File: src/rtl/pc_fetch_unit_if.sv
// Instruction-memory request/response channel between the fetch unit and
// instruction memory.
//   req_valid  fetch request valid (fetch unit -> memory)
//   req_ready  memory accepts the request (memory -> fetch unit)
//   addr       fetch address (fetch unit -> memory)
//   rsp_valid  fetched data returned, one-cycle pulse (memory -> fetch unit)
//   rsp_data   fetched instruction (memory -> fetch unit)
interface pc_fetch_unit_if;
  logic        req_valid;
  logic        req_ready;
  logic [15:0] addr;
  logic        rsp_valid;
  logic [15:0] rsp_data;

  modport master (
    output req_valid,
    output addr,
    input  req_ready,
    input  rsp_valid,
    input  rsp_data
  );

  modport slave (
    input  req_valid,
    input  addr,
    output req_ready,
    output rsp_valid,
    output rsp_data
  );
endinterface

File: src/rtl/pc_fetch_unit.sv
// Program counter and instruction-fetch stage of the 16-bit CPU.
// Issues one fetch at a time over the imem channel and holds the returned
// instruction in a one-entry buffer for decode.
// Ports:
//   clk, rst_n     clock (rising edge), asynchronous active-low reset
//   redirect       taken branch/jump this cycle, load next_pc
//   next_pc        redirect target from the PC-source multiplexer
//   imem           instruction-memory channel (master side)
//   inst_valid     buffer holds an instruction for decode
//   inst, inst_pc  buffered instruction and its address
//   inst_pc_plus2  inst_pc + 2, sequential input of the PC-source mux
//   id_ready       decode consumes the buffer this cycle when inst_valid=1
module pc_fetch_unit #(
  parameter logic [15:0] RESET_PC = 16'h0000
) (
  input  logic                    clk,
  input  logic                    rst_n,
  input  logic                    redirect,
  input  logic [15:0]             next_pc,
  pc_fetch_unit_if.master         imem,
  output logic                    inst_valid,
  output logic [15:0]             inst,
  output logic [15:0]             inst_pc,
  output logic [15:0]             inst_pc_plus2,
  input  logic                    id_ready
);

  typedef enum logic [1:0] {StIdle, StReq, StWait, StDrop} state_e;

  state_e      state_q, state_d;
  logic [15:0] pc_q, pc_d;
  logic [15:0] req_pc_q, req_pc_d;
  logic [15:0] inst_q, inst_d;
  logic [15:0] inst_pc_q, inst_pc_d;
  logic        inst_valid_q, inst_valid_d;

  logic        req_valid;
  logic        handshake;
  logic        redirect_eff;
  logic        load;

  // Redirects are ignored while idle (only the cycle after reset release).
  assign redirect_eff = redirect && (state_q != StIdle);
  assign handshake    = req_valid && imem.req_ready;
  // A response that coincides with a redirect is stale and is discarded.
  assign load         = (state_q == StWait) && imem.rsp_valid && !redirect_eff;

  // State register
  always_ff @(posedge clk or negedge rst_n) begin
    if (!rst_n) begin
      state_q <= StIdle;
    end else begin
      state_q <= state_d;
    end
  end

  // Next-state logic
  always_comb begin
    state_d = state_q;
    unique case (state_q)
      StIdle: state_d = StReq;
      StReq: begin
        if (handshake) state_d = redirect_eff ? StDrop : StWait;
      end
      StWait: begin
        if (imem.rsp_valid)    state_d = StReq;
        else if (redirect_eff) state_d = StDrop;
      end
      StDrop: begin
        if (imem.rsp_valid) state_d = StReq;
      end
      default: state_d = StIdle;
    endcase
  end

  // FSM outputs. Requests are only issued when the buffer is free or being
  // consumed, so a response can always be written without skid storage.
  always_comb begin
    req_valid = 1'b0;
    if (state_q == StReq) req_valid = !inst_valid_q || id_ready;
  end

  assign imem.req_valid = req_valid;
  assign imem.addr      = pc_q;

  // Datapath next-state
  always_comb begin
    pc_d         = pc_q;
    req_pc_d     = req_pc_q;
    inst_d       = inst_q;
    inst_pc_d    = inst_pc_q;
    inst_valid_d = inst_valid_q;

    if (handshake) begin
      req_pc_d = pc_q;
      pc_d     = pc_q + 16'd2;
    end
    if (redirect_eff) pc_d = next_pc;

    if (load) begin
      inst_d    = imem.rsp_data;
      inst_pc_d = req_pc_q;
    end

    // Flush beats load beats consume.
    if (redirect_eff)                  inst_valid_d = 1'b0;
    else if (load)                     inst_valid_d = 1'b1;
    else if (inst_valid_q && id_ready) inst_valid_d = 1'b0;
  end

  always_ff @(posedge clk or negedge rst_n) begin
    if (!rst_n) begin
      pc_q         <= RESET_PC;
      req_pc_q     <= 16'h0000;
      inst_q       <= 16'h0000;
      inst_pc_q    <= 16'h0000;
      inst_valid_q <= 1'b0;
    end else begin
      pc_q         <= pc_d;
      req_pc_q     <= req_pc_d;
      inst_q       <= inst_d;
      inst_pc_q    <= inst_pc_d;
      inst_valid_q <= inst_valid_d;
    end
  end

  assign inst_valid    = inst_valid_q;
  assign inst          = inst_q;
  assign inst_pc       = inst_pc_q;
  assign inst_pc_plus2 = inst_pc_q + 16'd2;

endmodule

File: src/flat_wrapper.sv
// flat-port wrapper written by rule: the top's interface ports become plain ports
module pc_fetch_unit_flat 
#(
  parameter logic [15:0] RESET_PC = 16'h0000
)
  (clk, rst_n, redirect, next_pc, inst_valid, inst, inst_pc, inst_pc_plus2, id_ready, imem_req_valid, imem_addr, imem_req_ready, imem_rsp_valid, imem_rsp_data);
  pc_fetch_unit_if imem_i ();
  input  logic clk;
  input  logic rst_n;
  input  logic redirect;
  input  logic [15:0] next_pc;
  output logic inst_valid;
  output logic [15:0] inst;
  output logic [15:0] inst_pc;
  output logic [15:0] inst_pc_plus2;
  input  logic id_ready;
  output wire logic [$bits(imem_i.req_valid)-1:0] imem_req_valid;
  output wire logic [$bits(imem_i.addr)-1:0] imem_addr;
  input wire logic [$bits(imem_i.req_ready)-1:0] imem_req_ready;
  input wire logic [$bits(imem_i.rsp_valid)-1:0] imem_rsp_valid;
  input wire logic [$bits(imem_i.rsp_data)-1:0] imem_rsp_data;
  assign imem_req_valid = imem_i.req_valid;
  assign imem_addr = imem_i.addr;
  assign imem_i.req_ready = imem_req_ready;
  assign imem_i.rsp_valid = imem_rsp_valid;
  assign imem_i.rsp_data = imem_rsp_data;
  pc_fetch_unit #(.RESET_PC(RESET_PC)) u_core (.clk(clk), .rst_n(rst_n), .redirect(redirect), .next_pc(next_pc), .imem(imem_i), .inst_valid(inst_valid), .inst(inst), .inst_pc(inst_pc), .inst_pc_plus2(inst_pc_plus2), .id_ready(id_ready));
endmodule
File: config.mk
export PLATFORM = ihp-sg13g2
export DESIGN_NAME = pc_fetch_unit_flat
export DESIGN_NICKNAME = d
export VERILOG_FILES = /design/src/rtl/pc_fetch_unit_if.sv /design/src/rtl/pc_fetch_unit.sv /design/src/flat_wrapper.sv
export SDC_FILE = /design/constraint.sdc
export NUM_CORES = 1
export LEC_CHECK = 0
export BUFFER_PORTS_ARGS = -buffer_cell sg13g2_buf_4
export CORE_MARGIN = 25
export CORE_UTILIZATION = 56
export DETAILED_ROUTE_END_ITERATION = 6
export PLACE_DENSITY = 0.89
export SYNTH_ARGS = -nofsm -noshare
export SYNTH_HDL_FRONTEND = slang
export SYNTH_SLANG_ARGS = --single-unit
File: constraint.sdc
create_clock -name clk -period 1.9 [get_ports clk]
set_input_delay 0.38 -clock clk [delete_from_list [all_inputs] [get_ports clk]]
set_output_delay 0.38 -clock clk [all_outputs]
set_load 0.02 [all_outputs]
==> flow_metrics.py, run 1 <==
metrics = {
    "synth": {
        "yosysWarningCount": 1,
        "ys_seq_elements": 67,
        "post_synthesis_cell_type_with_the_largest_combined_area": "dfrbpq_1",
        "yosys.cell_types.count": 29,
        "syn_area_sq_um": 5870,
        "main_area_contributors_after_synthesis": "dfrbpq_1 56%, mux2_1 13%, nand2_1 3.6%",
        "syn-mean-instance-area_sq_um": 20.2,
        "synthesis.nets": 329,
        "synth_top_area_frac": 0.559,
        "synth.yosys.seq_area_share": 0.559,
        "synthesized_netlist_cell_count": 291,
    },
    "sta": {
        "setup-violations-final": 0,
        "post-route-period-util": 0.942,
        "finalHoldViolCount": 0,
        "finalCriticalPeriod_ns": 1.79,
        "number_of_max_fanout_violations_in_the_final_report": 1,
        "timing.final.max_slew_violations": 0,
        "postLayoutSetupSlackWorst_ns": 0.110,
        "maxClockFrequency_ghz": 0.559,
        "maxSlewHeadroom": 0.831,
        "max_slew.worst_pin.slew_ns": 0.424,
        "clock-skew-final_ns": 0.00283,
    },
    "clock_tree": {
        "clk_root_buffer_cell": "buf_4",
        "numClockSinks": 67,
        "worst_setup_hold_path_clk_slew_ns": 0.03,
        "cts_tree": "done",
        "worst_skew_pair.late_latency_ns": 0.33,
        "clk_path_buf_depth": 2,
        "htree_num_levels": 4,
        "cts_inserted_buffers": 17,
    },
    "grt": {
        "first_global_vias": 2677,
        "grt_first_pass_wirelength_mm": 19.7,
        "number_of_antenna_violations_at_the_first_check_in_global_routing": 0,
        "grt_overflow_total": 0,
        "grt_max_degree": 17,
        "grt_use_total": 0.0765,
    },
    "cells_and_area": {
        "design_area_sq_um": 7930,
        "fillCellCount": 378,
        "n_antenna_cell": 0,
        "final_cell_mix": "105 x buf_4, 65 x dfrbpq_1, 42 x mux2_1",
        "areaGrowthSynthToFinish_pct": 35.1,
        "final_nets": 466,
        "layout_commonest_cell": "buf_4",
        "instances_no_fill": 439,
        "layout-drive-gt1-share": 0.303,
    },
    "critical_path": {
        "critical-path-top-delay-family": "simple AND/OR/NAND/NOR gates",
        "critical-path-slowest-cell": "dfrbpq_1",
        "cp_class": "reg2out",
        "start_kind": "flop",
        "crit_path_max_cell_delay_ns": 0.23,
        "endpoint_kind": "primary output",
        "sum_of_buffers_and_inverters_on_the_critical_path": 1,
        "chain_of_cells_forming_the_critical_path": "nand4_1 -> or2_2 -> nor4_2 -> xor2_1 -> buf_4",
        "worstPathMaxFanout": 6,
        "data_arrival_at_the_endpoint_of_the_critical_path_ns": 1.41,
        "critical_path_data_required_time_ns": 1.52,
    },
    "power": {
        "leakage_nw": 201,
        "cellInternalPower_mw": 4.09,
        "p_switching_mw": 1.44,
        "combinationalPowerShare": 0.286,
        "p_seq_frac": 0.522,
        "report.power.total_mw": 5.53,
        "worst_ir_drop_vdd_mv": 6.91,
        "p_per_area_nw_per_um2": 697,
        "p_sw_frac": 0.260,
        "pwr-share-clk": 0.192,
    },
    "routing": {
        "detailroute.via_count": 2627,
        "detail_route.vias_per_cell": 5.98,
        "drcViolationCount": 0,
        "initialDrtViolationCount": 160,
        "dr.pass1.iters": 4,
        "postRouteWirelength_mm": 12.7,
        "routed_wire_length_per_instance_microns": 29.0,
        "drt.antenna.violating_nets": 0,
    },
    "run_status": {
        "outcome": "finished, violations left",
        "violations": "fanout limit",
    },
    "placement": {
        "globalplace.congestion": 0.516,
        "detailed_place_hpwl_mm": 9.90,
        "pre_cts_setup_slack_ns": 0.353,
        "place_area_sq_um": 7440,
        "dpl.cell_count": 407,
        "portBuffers": 103,
    },
    "floorplanning": {
        "rows": 26,
        "ioPinCount": 104,
        "floorplan.initialDensity": 0.587,
        "n_tap_cell": 0,
        "die_area_sq_um": 23200,
        "fp.dieW_microns": 152,
        "core-area_sq_um": 10000,
        "floorplan.die.height_microns": 152,
    },
    "hold_path": {
        "hp-class": "in2reg",
    },
    "run": {
        "max-cap-violations": 0,
    },
}
==> metrics by stage <==
stage           util  hold WS (ns)  setup TNS, ns
2_1_floorplan      -         0.263              0
3_3_place_gp   0.744         0.272              0
3_5_place_dp   0.744         0.279              0
4_1_cts        0.791         0.201              0
5_1_grt        0.793         0.186        -0.0107
6_report       0.793         0.216              0
==> final timing paths <==
kind | from | to | slack (ns) | cells past startpoint
max reg2reg | u_core.state_q[0]$_DFFE_PN0P_ | u_core.imem.addr[6]$_DFFE_PN0P_ | 0.60 | 5
min | next_pc[1] | u_core.imem.addr[1]$_DFFE_PN0P_ | 0.22 | 3
max | u_core.inst_pc[4]$_DFFE_PN0P_ | inst_pc_plus2[14] | 0.11 | 5
min reg2reg | u_core.req_pc_q[12]$_DFFE_PN0P_ | u_core.req_pc_q[12]$_DFFE_PN0P_ | 0.29 | 2
max in group asynchronous | rst_n | u_core.req_pc_q[2]$_DFFE_PN0P_ | 1.10 | 3
min in group asynchronous | rst_n | u_core.imem.addr[0]$_DFFE_PN0P_ | 0.25 | 1
==> power by group through the flow <==
stage          Sequential, mW  Clock, mW  Combinational, mW
2_1_floorplan            3.00          0              0.583
5_1_grt                  2.94       1.15               1.70
6_report                 2.88       1.06               1.58
3_3_place_gp             2.87          0               1.57
3_5_place_dp             2.89          0               1.60
4_1_cts                  2.88       1.08               1.61
==> repair_timing <==
| item | 4_1_cts | 5_1_grt |
|---|---|---|
| pin swaps | 1 | 2 |
| setup endpoints to repair | 4 | 5 |
| setup buffers | 1 | 1 |
| resized for setup | 0 | 4 |
| hold buffers | 0 | 0 |
==> state kept, by name, indices dropped and copies added (netlist names) <==
name and count:
u_core.imem.addr 16, u_core.inst 16, u_core.inst_pc 16, u_core.inst_valid 1, u_core.req_pc_q 16, u_core.state_q 2
==> per-layer routing <==
layer   GRT usage  routed length (microns)  part of all wire  vias to the layer above
Metal5          0                       17            0.0013                        -
Metal4    0.00327                      524             0.041                        4
Metal3      0.110                     5150              0.41                       79
Metal2      0.204                     7030              0.55                     1182
Metal1          -                        -                 -                     1362
==> area by class of cell <==
type | instances | area, sq um | area share
Clock buffer | 17 | 392 | 0.0494
Clock inverter | 13 | 70.8 | 0.00892
Inverter | 9 | 49.0 | 0.00618
Multi-Input combinational cell | 199 | 2390 | 0.301
Sequential cell | 67 | 3290 | 0.414
Timing Repair Buffer | 134 | 1750 | 0.220
==> synthesized netlist by cell type <==
cell type,n
o21ai_1,19
nor3_2,2
dfrbpq_1,67
nor2b_2,1
nand4_1,14
inv_1,9
or4_1,6
nor2b_1,2
nor4_1,2
xor2_1,8
and3_1,1
a21o_1,2
xnor2_1,10
nand2b_1,6
buf_2,4
and2_1,9
mux2_1,42
nor2_1,10
and4_1,2
a21oi_1,1
a22oi_1,2
or2_1,2
nand2_1,29
nor4_2,3
nor3_1,3
buf_1,7
buf_4,5
nand3_1,17
nand3b_1,6
==> kinds of logic after synthesis <==
kind of cell,synth area share
AO/OA/AOI/OAI,0.0389
XOR/XNOR,0.0445
buffers and inverters,0.0355
flip-flops,0.559
multiplexers,0.130
AND/OR/NAND/NOR,0.192
==> worst reg2reg max path, stage by stage (launching register included) <==
cell	delay, ns
dfrbpq_1	0.23
nor2b_2	0.16
nand3_1	0.30
buf_1	0.21
or4_1	0.22
nand3_1	0.05
Power figures use the tool's default switching activity.
==> run 2: changes to the inputs <==
--- a/config.mk
+++ b/config.mk
@@ -5,6 +5,7 @@
 export SDC_FILE = /design/constraint.sdc
 export NUM_CORES = 1
 export LEC_CHECK = 0
+export ABC_AREA = 1
 export BUFFER_PORTS_ARGS = -buffer_cell sg13g2_buf_4
 export CORE_MARGIN = 25
 export CORE_UTILIZATION = 56
==> run 2 against run 1 <==
Clock skew is 0.0038 ns higher. Area after synthesis is 5.1% lower. Sequential share of layout area is 0.21 points higher. Worst hold slack worse by 0.00055 ns. The flow finishes with violations (fanout limit, setup timing). Power is 13% higher. Wire length is 22% higher. Sequential power is 6% higher. Critical path type unchanged. Combinational power is 33% higher.
==> flow_metrics.py, run 2 <==
metrics = {
    "run_status": {
        "outcome": "finished, violations left",
        "violations": "fanout limit, setup timing",
    },
    "power": {
        "report.power.total_mw": 6.25,
        "p_sw_frac": 0.298,
        "p_seq_frac": 0.490,
        "leakage_nw": 171,
        "worst_ir_drop_vdd_mv": 5.80,
        "pwr-share-clk": 0.175,
        "combinationalPowerShare": 0.335,
        "p_per_area_nw_per_um2": 792,
        "p_switching_mw": 1.86,
        "cellInternalPower_mw": 4.39,
    },
    "routing": {
        "initialDrtViolationCount": 238,
        "drcViolationCount": 0,
        "postRouteWirelength_mm": 15.5,
        "dr.pass1.iters": 4,
        "drt.antenna.violating_nets": 0,
        "detail_route.vias_per_cell": 5.97,
        "routed_wire_length_per_instance_microns": 32.8,
        "detailroute.via_count": 2826,
    },
    "sta": {
        "finalHoldViolCount": 0,
        "post-route-period-util": 1.10,
        "finalCriticalPeriod_ns": 2.08,
        "number_of_max_fanout_violations_in_the_final_report": 1,
        "timing.final.max_slew_violations": 0,
        "maxClockFrequency_ghz": 0.480,
        "clock-skew-final_ns": 0.00658,
        "maxSlewHeadroom": 0.861,
        "max_slew.worst_pin.slew_ns": 0.348,
        "fin_setup_tns_ns": -0.658,
        "rsz_0062_raised_after_global_routing": "true",
        "setup-violations-final": 6,
        "postLayoutSetupSlackWorst_ns": -0.182,
    },
    "critical_path": {
        "start_kind": "flop",
        "endpoint_kind": "primary output",
        "data_arrival_at_the_endpoint_of_the_critical_path_ns": 1.70,
        "worstPathMaxFanout": 2,
        "critical_path_data_required_time_ns": 1.52,
        "cp_class": "reg2out",
    },
    "floorplanning": {
        "ioPinCount": 104,
        "core-area_sq_um": 9340,
        "rows": 25,
        "floorplan.die.height_microns": 150,
        "die_area_sq_um": 22400,
        "fp.dieW_microns": 150,
        "floorplan.initialDensity": 0.596,
        "n_tap_cell": 0,
    },
    "grt": {
        "grt_max_degree": 17,
        "first_global_vias": 3033,
        "grt_first_pass_wirelength_mm": 23.5,
        "grt_overflow_total": 0,
        "grt_use_total": 0.0992,
        "number_of_antenna_violations_at_the_first_check_in_global_routing": 0,
    },
    "placement": {
        "pre_cts_setup_slack_ns": 0.0854,
        "detailed_place_hpwl_mm": 10.0,
        "globalplace.congestion": 0.529,
        "dpl.cell_count": 412,
        "portBuffers": 103,
    },
    "cells_and_area": {
        "final_cell_mix": "104 x buf_4, 64 x dfrbpq_1, 54 x buf_1",
        "layout-drive-gt1-share": 0.317,
        "layout_commonest_cell": "buf_4",
        "n_antenna_cell": 0,
        "areaGrowthSynthToFinish_pct": 41.7,
        "final_nets": 500,
        "instances_no_fill": 473,
    },
    "synth": {
        "yosysWarningCount": 1,
        "main_area_contributors_after_synthesis": "dfrbpq_1 59%, mux2_1 9.8%, o21ai_1 4.4%",
        "post_synthesis_cell_type_with_the_largest_combined_area": "dfrbpq_1",
        "syn-mean-instance-area_sq_um": 19.1,
        "syn_area_sq_um": 5570,
        "ys_seq_elements": 67,
        "synth_most_common_cell": "dfrbpq_1",
        "synthesis.nets": 330,
        "synth.yosys.seq_area_share": 0.589,
        "synth_flop_cell": "dfrbpq_1",
        "yosys.cell_types.count": 23,
        "synthesized_netlist_cell_count": 292,
        "synth_top_area_frac": 0.589,
        "synth_top_cells_by_count": "67 x dfrbpq_1, 32 x nand2_1, 30 x mux2_1",
    },
    "clock_tree": {
        "cts_inserted_buffers": 17,
        "htree_num_levels": 4,
        "clk_root_buffer_cell": "buf_4",
        "numClockSinks": 67,
        "worst_skew_pair.late_latency_ns": 0.34,
        "cts_tree": "done",
        "worst_setup_hold_path_clk_slew_ns": 0.03,
        "clk_path_buf_depth": 2,
    },
    "hold_path": {
        "hp-class": "in2reg",
    },
    "run": {
        "max-cap-violations": 0,
    },
}
run 2: cell count changes after synthesis, sizes merged, moves of 6 or more:
cell   previous run  this run
nor2             10        18
and2              9         1
inv               9        31
a21oi             1        15
nand2            29        41
o21ai            19        27
mux2             42        30
nand3            17        11
or4               6         0
nand4            14         3
run 2: cells by family (layout without fill, tap and decap cells):
| logic type | Yosys count | count (layout) | synth area share |
|---|---|---|---|
| simple gates | 88 | 88 | 0.140 |
| buf+inv | 42 | 223 | 0.0453 |
| xor+xnor | 20 | 20 | 0.0521 |
| compound gates | 45 | 45 | 0.0752 |
| mux | 30 | 30 | 0.0977 |
| flops | 67 | 67 | 0.589 |
run 2: worst paths after layout:
path	end	depth (start not counted)	slack, ns	startpoint
min in group asynchronous	u_core.req_pc_q[7]$_DFFE_PN0P_	1	0.25	rst_n
max in group asynchronous	u_core.req_pc_q[13]$_DFFE_PN0P_	3	1.10	rst_n
worst max register to register	u_core.imem.addr[15]$_DFFE_PN0P_	11	0.27	u_core.imem.addr[2]$_DFFE_PN0P_
worst min register to register	u_core.req_pc_q[9]$_DFFE_PN0P_	2	0.30	u_core.req_pc_q[9]$_DFFE_PN0P_
worst min-delay path	u_core.imem.addr[11]$_DFFE_PN0P_	3	0.22	next_pc[11]
worst max-delay path	inst_pc_plus2[15]	15	-0.18	u_core.inst_pc[1]$_DFFE_PN0P_
run 2: power by group through the flow:
stage / Sequential, mW / Combinational, mW / Clock, mW
detailed placement: 3.05 / 1.99 / 0
global route: 3.11 / 2.26 / 1.17
global placement: 3.02 / 1.95 / 0
CTS: 3.04 / 2.09 / 1.08
finish: 3.06 / 2.10 / 1.10
floorplan: 3.20 / 0.765 / 0
run 2: through the flow:
| stage | utilization | instance area (sq um) | hold WS, ns |
|---|---|---|---|
| after floorplan | - | 5570 | 0.268 |
| after global placement | 0.769 | 7190 | 0.279 |
| after detailed placement | 0.769 | 7190 | 0.285 |
| after CTS | 0.859 | 8020 | 0.206 |
| after global routing | 0.845 | 7890 | 0.199 |
| final | 0.845 | 7890 | 0.216 |
run 2: what timing repair did:
item / in CTS / in global routing
endpoints found under the hold margin: 0 / 0
hold buffers: 0 / 0
pin swaps: 3 / 3
resized for setup: 4 / 5
setup buffers: 51 / 7
endpoints found under the setup margin: 4 / 10
run 2: layer usage:
layer,vias to the layer above,GRT usage,wire length (microns)
Metal4,0,0.0177,1180
Metal5,-,0,0
Metal1,1367,-,-
Metal3,122,0.127,5680
Metal2,1337,0.272,8680
run 2: critical path, stage by stage, from the launching register on:
cell and delay, ns:
dfrbpq_2 0.19, nand2_2 0.07, nor2b_2 0.09, nand2_2 0.07, nor2_2 0.08, nand2_2 0.07
nor2b_2 0.07, nand2_2 0.07, nor2b_2 0.09, nand2_2 0.07, nor2b_2 0.08, nand2_2 0.07
nor2_2 0.08, nand2_2 0.06, xnor2_1 0.08, buf_4 0.12
run 2: cell type report:
cell class / count / area (sq um)
fillers: 299 / 1450
repair buffers: 162 / 1930
inverters: 31 / 172
multi-input cells: 183 / 2040
flip-flops and latches: 67 / 3290
clock inverters: 13 / 70.8
clock buffers: 17 / 392
==> run 3: changes to the inputs <==
--- a/config.mk
+++ b/config.mk
@@ -7,10 +7,12 @@
 export LEC_CHECK = 0
 export ABC_AREA = 1
 export BUFFER_PORTS_ARGS = -buffer_cell sg13g2_buf_4
+export CORE_ASPECT_RATIO = 1.25
 export CORE_MARGIN = 25
 export CORE_UTILIZATION = 56
 export DETAILED_ROUTE_END_ITERATION = 6
 export PLACE_DENSITY = 0.89
+export SETUP_SLACK_MARGIN = 0.15
 export SYNTH_ARGS = -nofsm -noshare
 export SYNTH_HDL_FRONTEND = slang
 export SYNTH_SLANG_ARGS = --single-unit
==> run 3 against run 2 <==
The run still ends with fanout limit, setup timing unresolved. Wire length shrank 21%. Clock skew shrank 0.0029 ns. Cell count grew 0.85%. Critical path depth is the same. Register-to-register slack gained 0.05 ns. Fmax grew 3.9%. Die area grew 0.28%. Sequential power shrank 1%. Largest power group unchanged. Flip-flop and latch count is the same.
==> flow_metrics.py, run 3 (same netlist as run 2, synthesis figures left out) <==
metrics = {
    "routing": {
        "detail_route.vias_per_cell": 5.21,
        "drt.antenna.violating_nets": 0,
        "initialDrtViolationCount": 229,
        "routed_wire_length_per_instance_microns": 25.6,
        "detailroute.via_count": 2487,
        "dr.pass1.iters": 4,
        "drcViolationCount": 0,
        "postRouteWirelength_mm": 12.2,
    },
    "hold_path": {
        "min_path_cells": 3,
        "hold-path-endpoint": "u_core.imem.addr[11]$_DFFE_PN0P_",
        "hp-class": "in2reg",
        "min_from": "next_pc[11]",
    },
    "critical_path": {
        "critical-path-top-delay-family": "simple AND/OR/NAND/NOR gates",
        "endpoint_kind": "primary output",
        "ff2ff_setup_slack_ns": 0.32,
        "worstPathMaxFanout": 2,
        "worst_path_most_repeated_cell": "nand2_2",
        "data_arrival_at_the_endpoint_of_the_critical_path_ns": 1.62,
        "sum_of_buffers_and_inverters_on_the_critical_path": 1,
        "regToRegEndpoint": "u_core.imem.addr[15]$_DFFE_PN0P_",
        "critical-path-slowest-cell": "dfrbpq_2",
        "worst_r2r_startpoint": "u_core.imem.addr[2]$_DFFE_PN0P_",
        "cp_class": "reg2out",
        "worst-r2r-cell-count": 12,
        "chain_of_cells_forming_the_critical_path": "nand2_2 -> nor2b_2 -> nand2_2 -> nor2_2 -> nand2_2 -> nor2b_2 -> nand2_2 -> nor2b_2 -> nand2_2 -> nor2b_2 -> nand2_2 -> nor2_2 -> nand2_2 -> xnor2_1 -> buf_4",
        "crit_path_max_cell_delay_ns": 0.19,
        "critical_path_data_required_time_ns": 1.52,
        "start_kind": "flop",
    },
    "sta": {
        "number_of_max_fanout_violations_in_the_final_report": 1,
        "rsz_0062_raised_after_global_routing": "true",
        "post-route-period-util": 1.05,
        "fin_setup_tns_ns": -0.337,
        "finalCriticalPeriod_ns": 2.00,
        "post_route_hold_slack_ns": 0.221,
        "maxClockFrequency_ghz": 0.499,
        "finalHoldViolCount": 0,
        "max_slew.worst_pin.slew_ns": 0.273,
        "timing.final.max_slew_violations": 0,
        "setup-violations-final": 5,
        "postLayoutSetupSlackWorst_ns": -0.103,
        "maxSlewHeadroom": 0.891,
        "clock-skew-final_ns": 0.00372,
    },
    "clock_tree": {
        "numClockSinks": 67,
        "post_cts_hold_buffer_count": 0,
        "cts_tree": "done",
        "clk_root_buffer_cell": "buf_4",
        "worst_skew_pair.late_latency_ns": 0.33,
        "clk_path_buf_depth": 2,
        "htree_num_levels": 4,
        "cts_inserted_buffers": 17,
        "worst_setup_hold_path_clk_slew_ns": 0.03,
    },
    "cells_and_area": {
        "final_cell_mix": "104 x buf_4, 64 x dfrbpq_1, 59 x buf_1",
        "areaGrowthSynthToFinish_pct": 42.2,
        "design_area_sq_um": 7920,
        "n_antenna_cell": 0,
        "layout-drive-gt1-share": 0.312,
        "instances_no_fill": 477,
        "layout_commonest_cell": "buf_4",
        "final_nets": 504,
    },
    "floorplanning": {
        "fp.dieW_microns": 139,
        "ioPinCount": 104,
        "rows": 29,
        "die_area_sq_um": 22500,
        "floorplan.die.height_microns": 162,
        "floorplan.initialDensity": 0.575,
        "n_tap_cell": 0,
        "core-area_sq_um": 9680,
    },
    "grt": {
        "grt_max_degree": 17,
        "number_of_antenna_violations_at_the_first_check_in_global_routing": 0,
        "grt_first_pass_wirelength_mm": 18.6,
        "grt_overflow_total": 0,
        "first_global_vias": 2597,
        "grt_use_total": 0.0767,
    },
    "placement": {
        "detailed_place_hpwl_mm": 9.60,
        "dpl.cell_count": 417,
        "globalplace.congestion": 0.527,
        "place_area_sq_um": 7220,
        "portBuffers": 103,
    },
    "run_status": {
        "outcome": "finished, violations left",
        "violations": "fanout limit, setup timing",
    },
    "power": {
        "leakage_nw": 185,
        "report.power.total_mw": 6.07,
        "worst_ir_drop_vdd_mv": 4.84,
        "p_per_area_nw_per_um2": 766,
    },
    "run": {
        "max-cap-violations": 0,
    },
}
## run 3: per-stage QoR
| step | util | setup WS [ns] |
|---|---|---|
| CTS | 0.811 | -0.0680 |
| global route | 0.818 | -0.248 |
| detailed placement | 0.746 | 0.102 |
| global placement | 0.746 | 0.176 |
| floorplan | - | 0.195 |
| finish | 0.818 | -0.103 |
## run 3: area by class of cell
class / count / area (sq um)
Multi-Input combinational cell: 183 / 2040
Clock inverter: 13 / 70.8
Inverter: 31 / 172
Fill cell: 354 / 1760
Timing Repair Buffer: 166 / 1960
Clock buffer: 17 / 392
Sequential cell: 67 / 3290
## run 3: timing repair
action	4_1_cts	5_1_grt
pin swaps	3	3
resized for setup	4	3
setup endpoints to repair	6	11
endpoints found under the hold margin	0	0
setup buffers	21	9
## run 3: worst reg2reg max path, delay by kind of cell (launching register included)
kind | cells | stage delay [ns]
DFF | 1 | 0.22
buffers and inverters | 1 | 0.12
and+or+nand+nor | 11 | 1.14
## run 3: worst max path at each step
stage / startpoint / end / slack (ns) / depth (start not counted)
after CTS: u_core.inst_pc[2]$_DFFE_PN0P_ / inst_pc_plus2[15] / -0.07 / 15
after global placement: u_core.inst_pc[1]$_DFFE_PN0P_ / inst_pc_plus2[15] / 0.18 / 15
after global routing: u_core.inst_pc[2]$_DFFE_PN0P_ / inst_pc_plus2[15] / -0.25 / 15
final: u_core.inst_pc[2]$_DFFE_PN0P_ / inst_pc_plus2[15] / -0.10 / 15
after detailed placement: u_core.inst_pc[2]$_DFFE_PN0P_ / inst_pc_plus2[15] / 0.10 / 15
after floorplan: u_core.inst_pc[1]$_DFFE_PN0P_ / inst_pc_plus2[15] / 0.20 / 14
## run 3: metal layers
metal / GRT usage / wire, microns / vias to the layer above
Metal1: - / - / 1369
Metal4: 0 / 155 / 0
Metal3: 0.102 / 4530 / 40
Metal2: 0.218 / 7520 / 1078
Metal5: 0 / 0 / -
## run 3: report_power, final
group | switching (mW) | internal, mW
Clock | 0.389 | 0.654
Combinational | 0.995 | 1.01
Sequential | 0.290 | 2.73
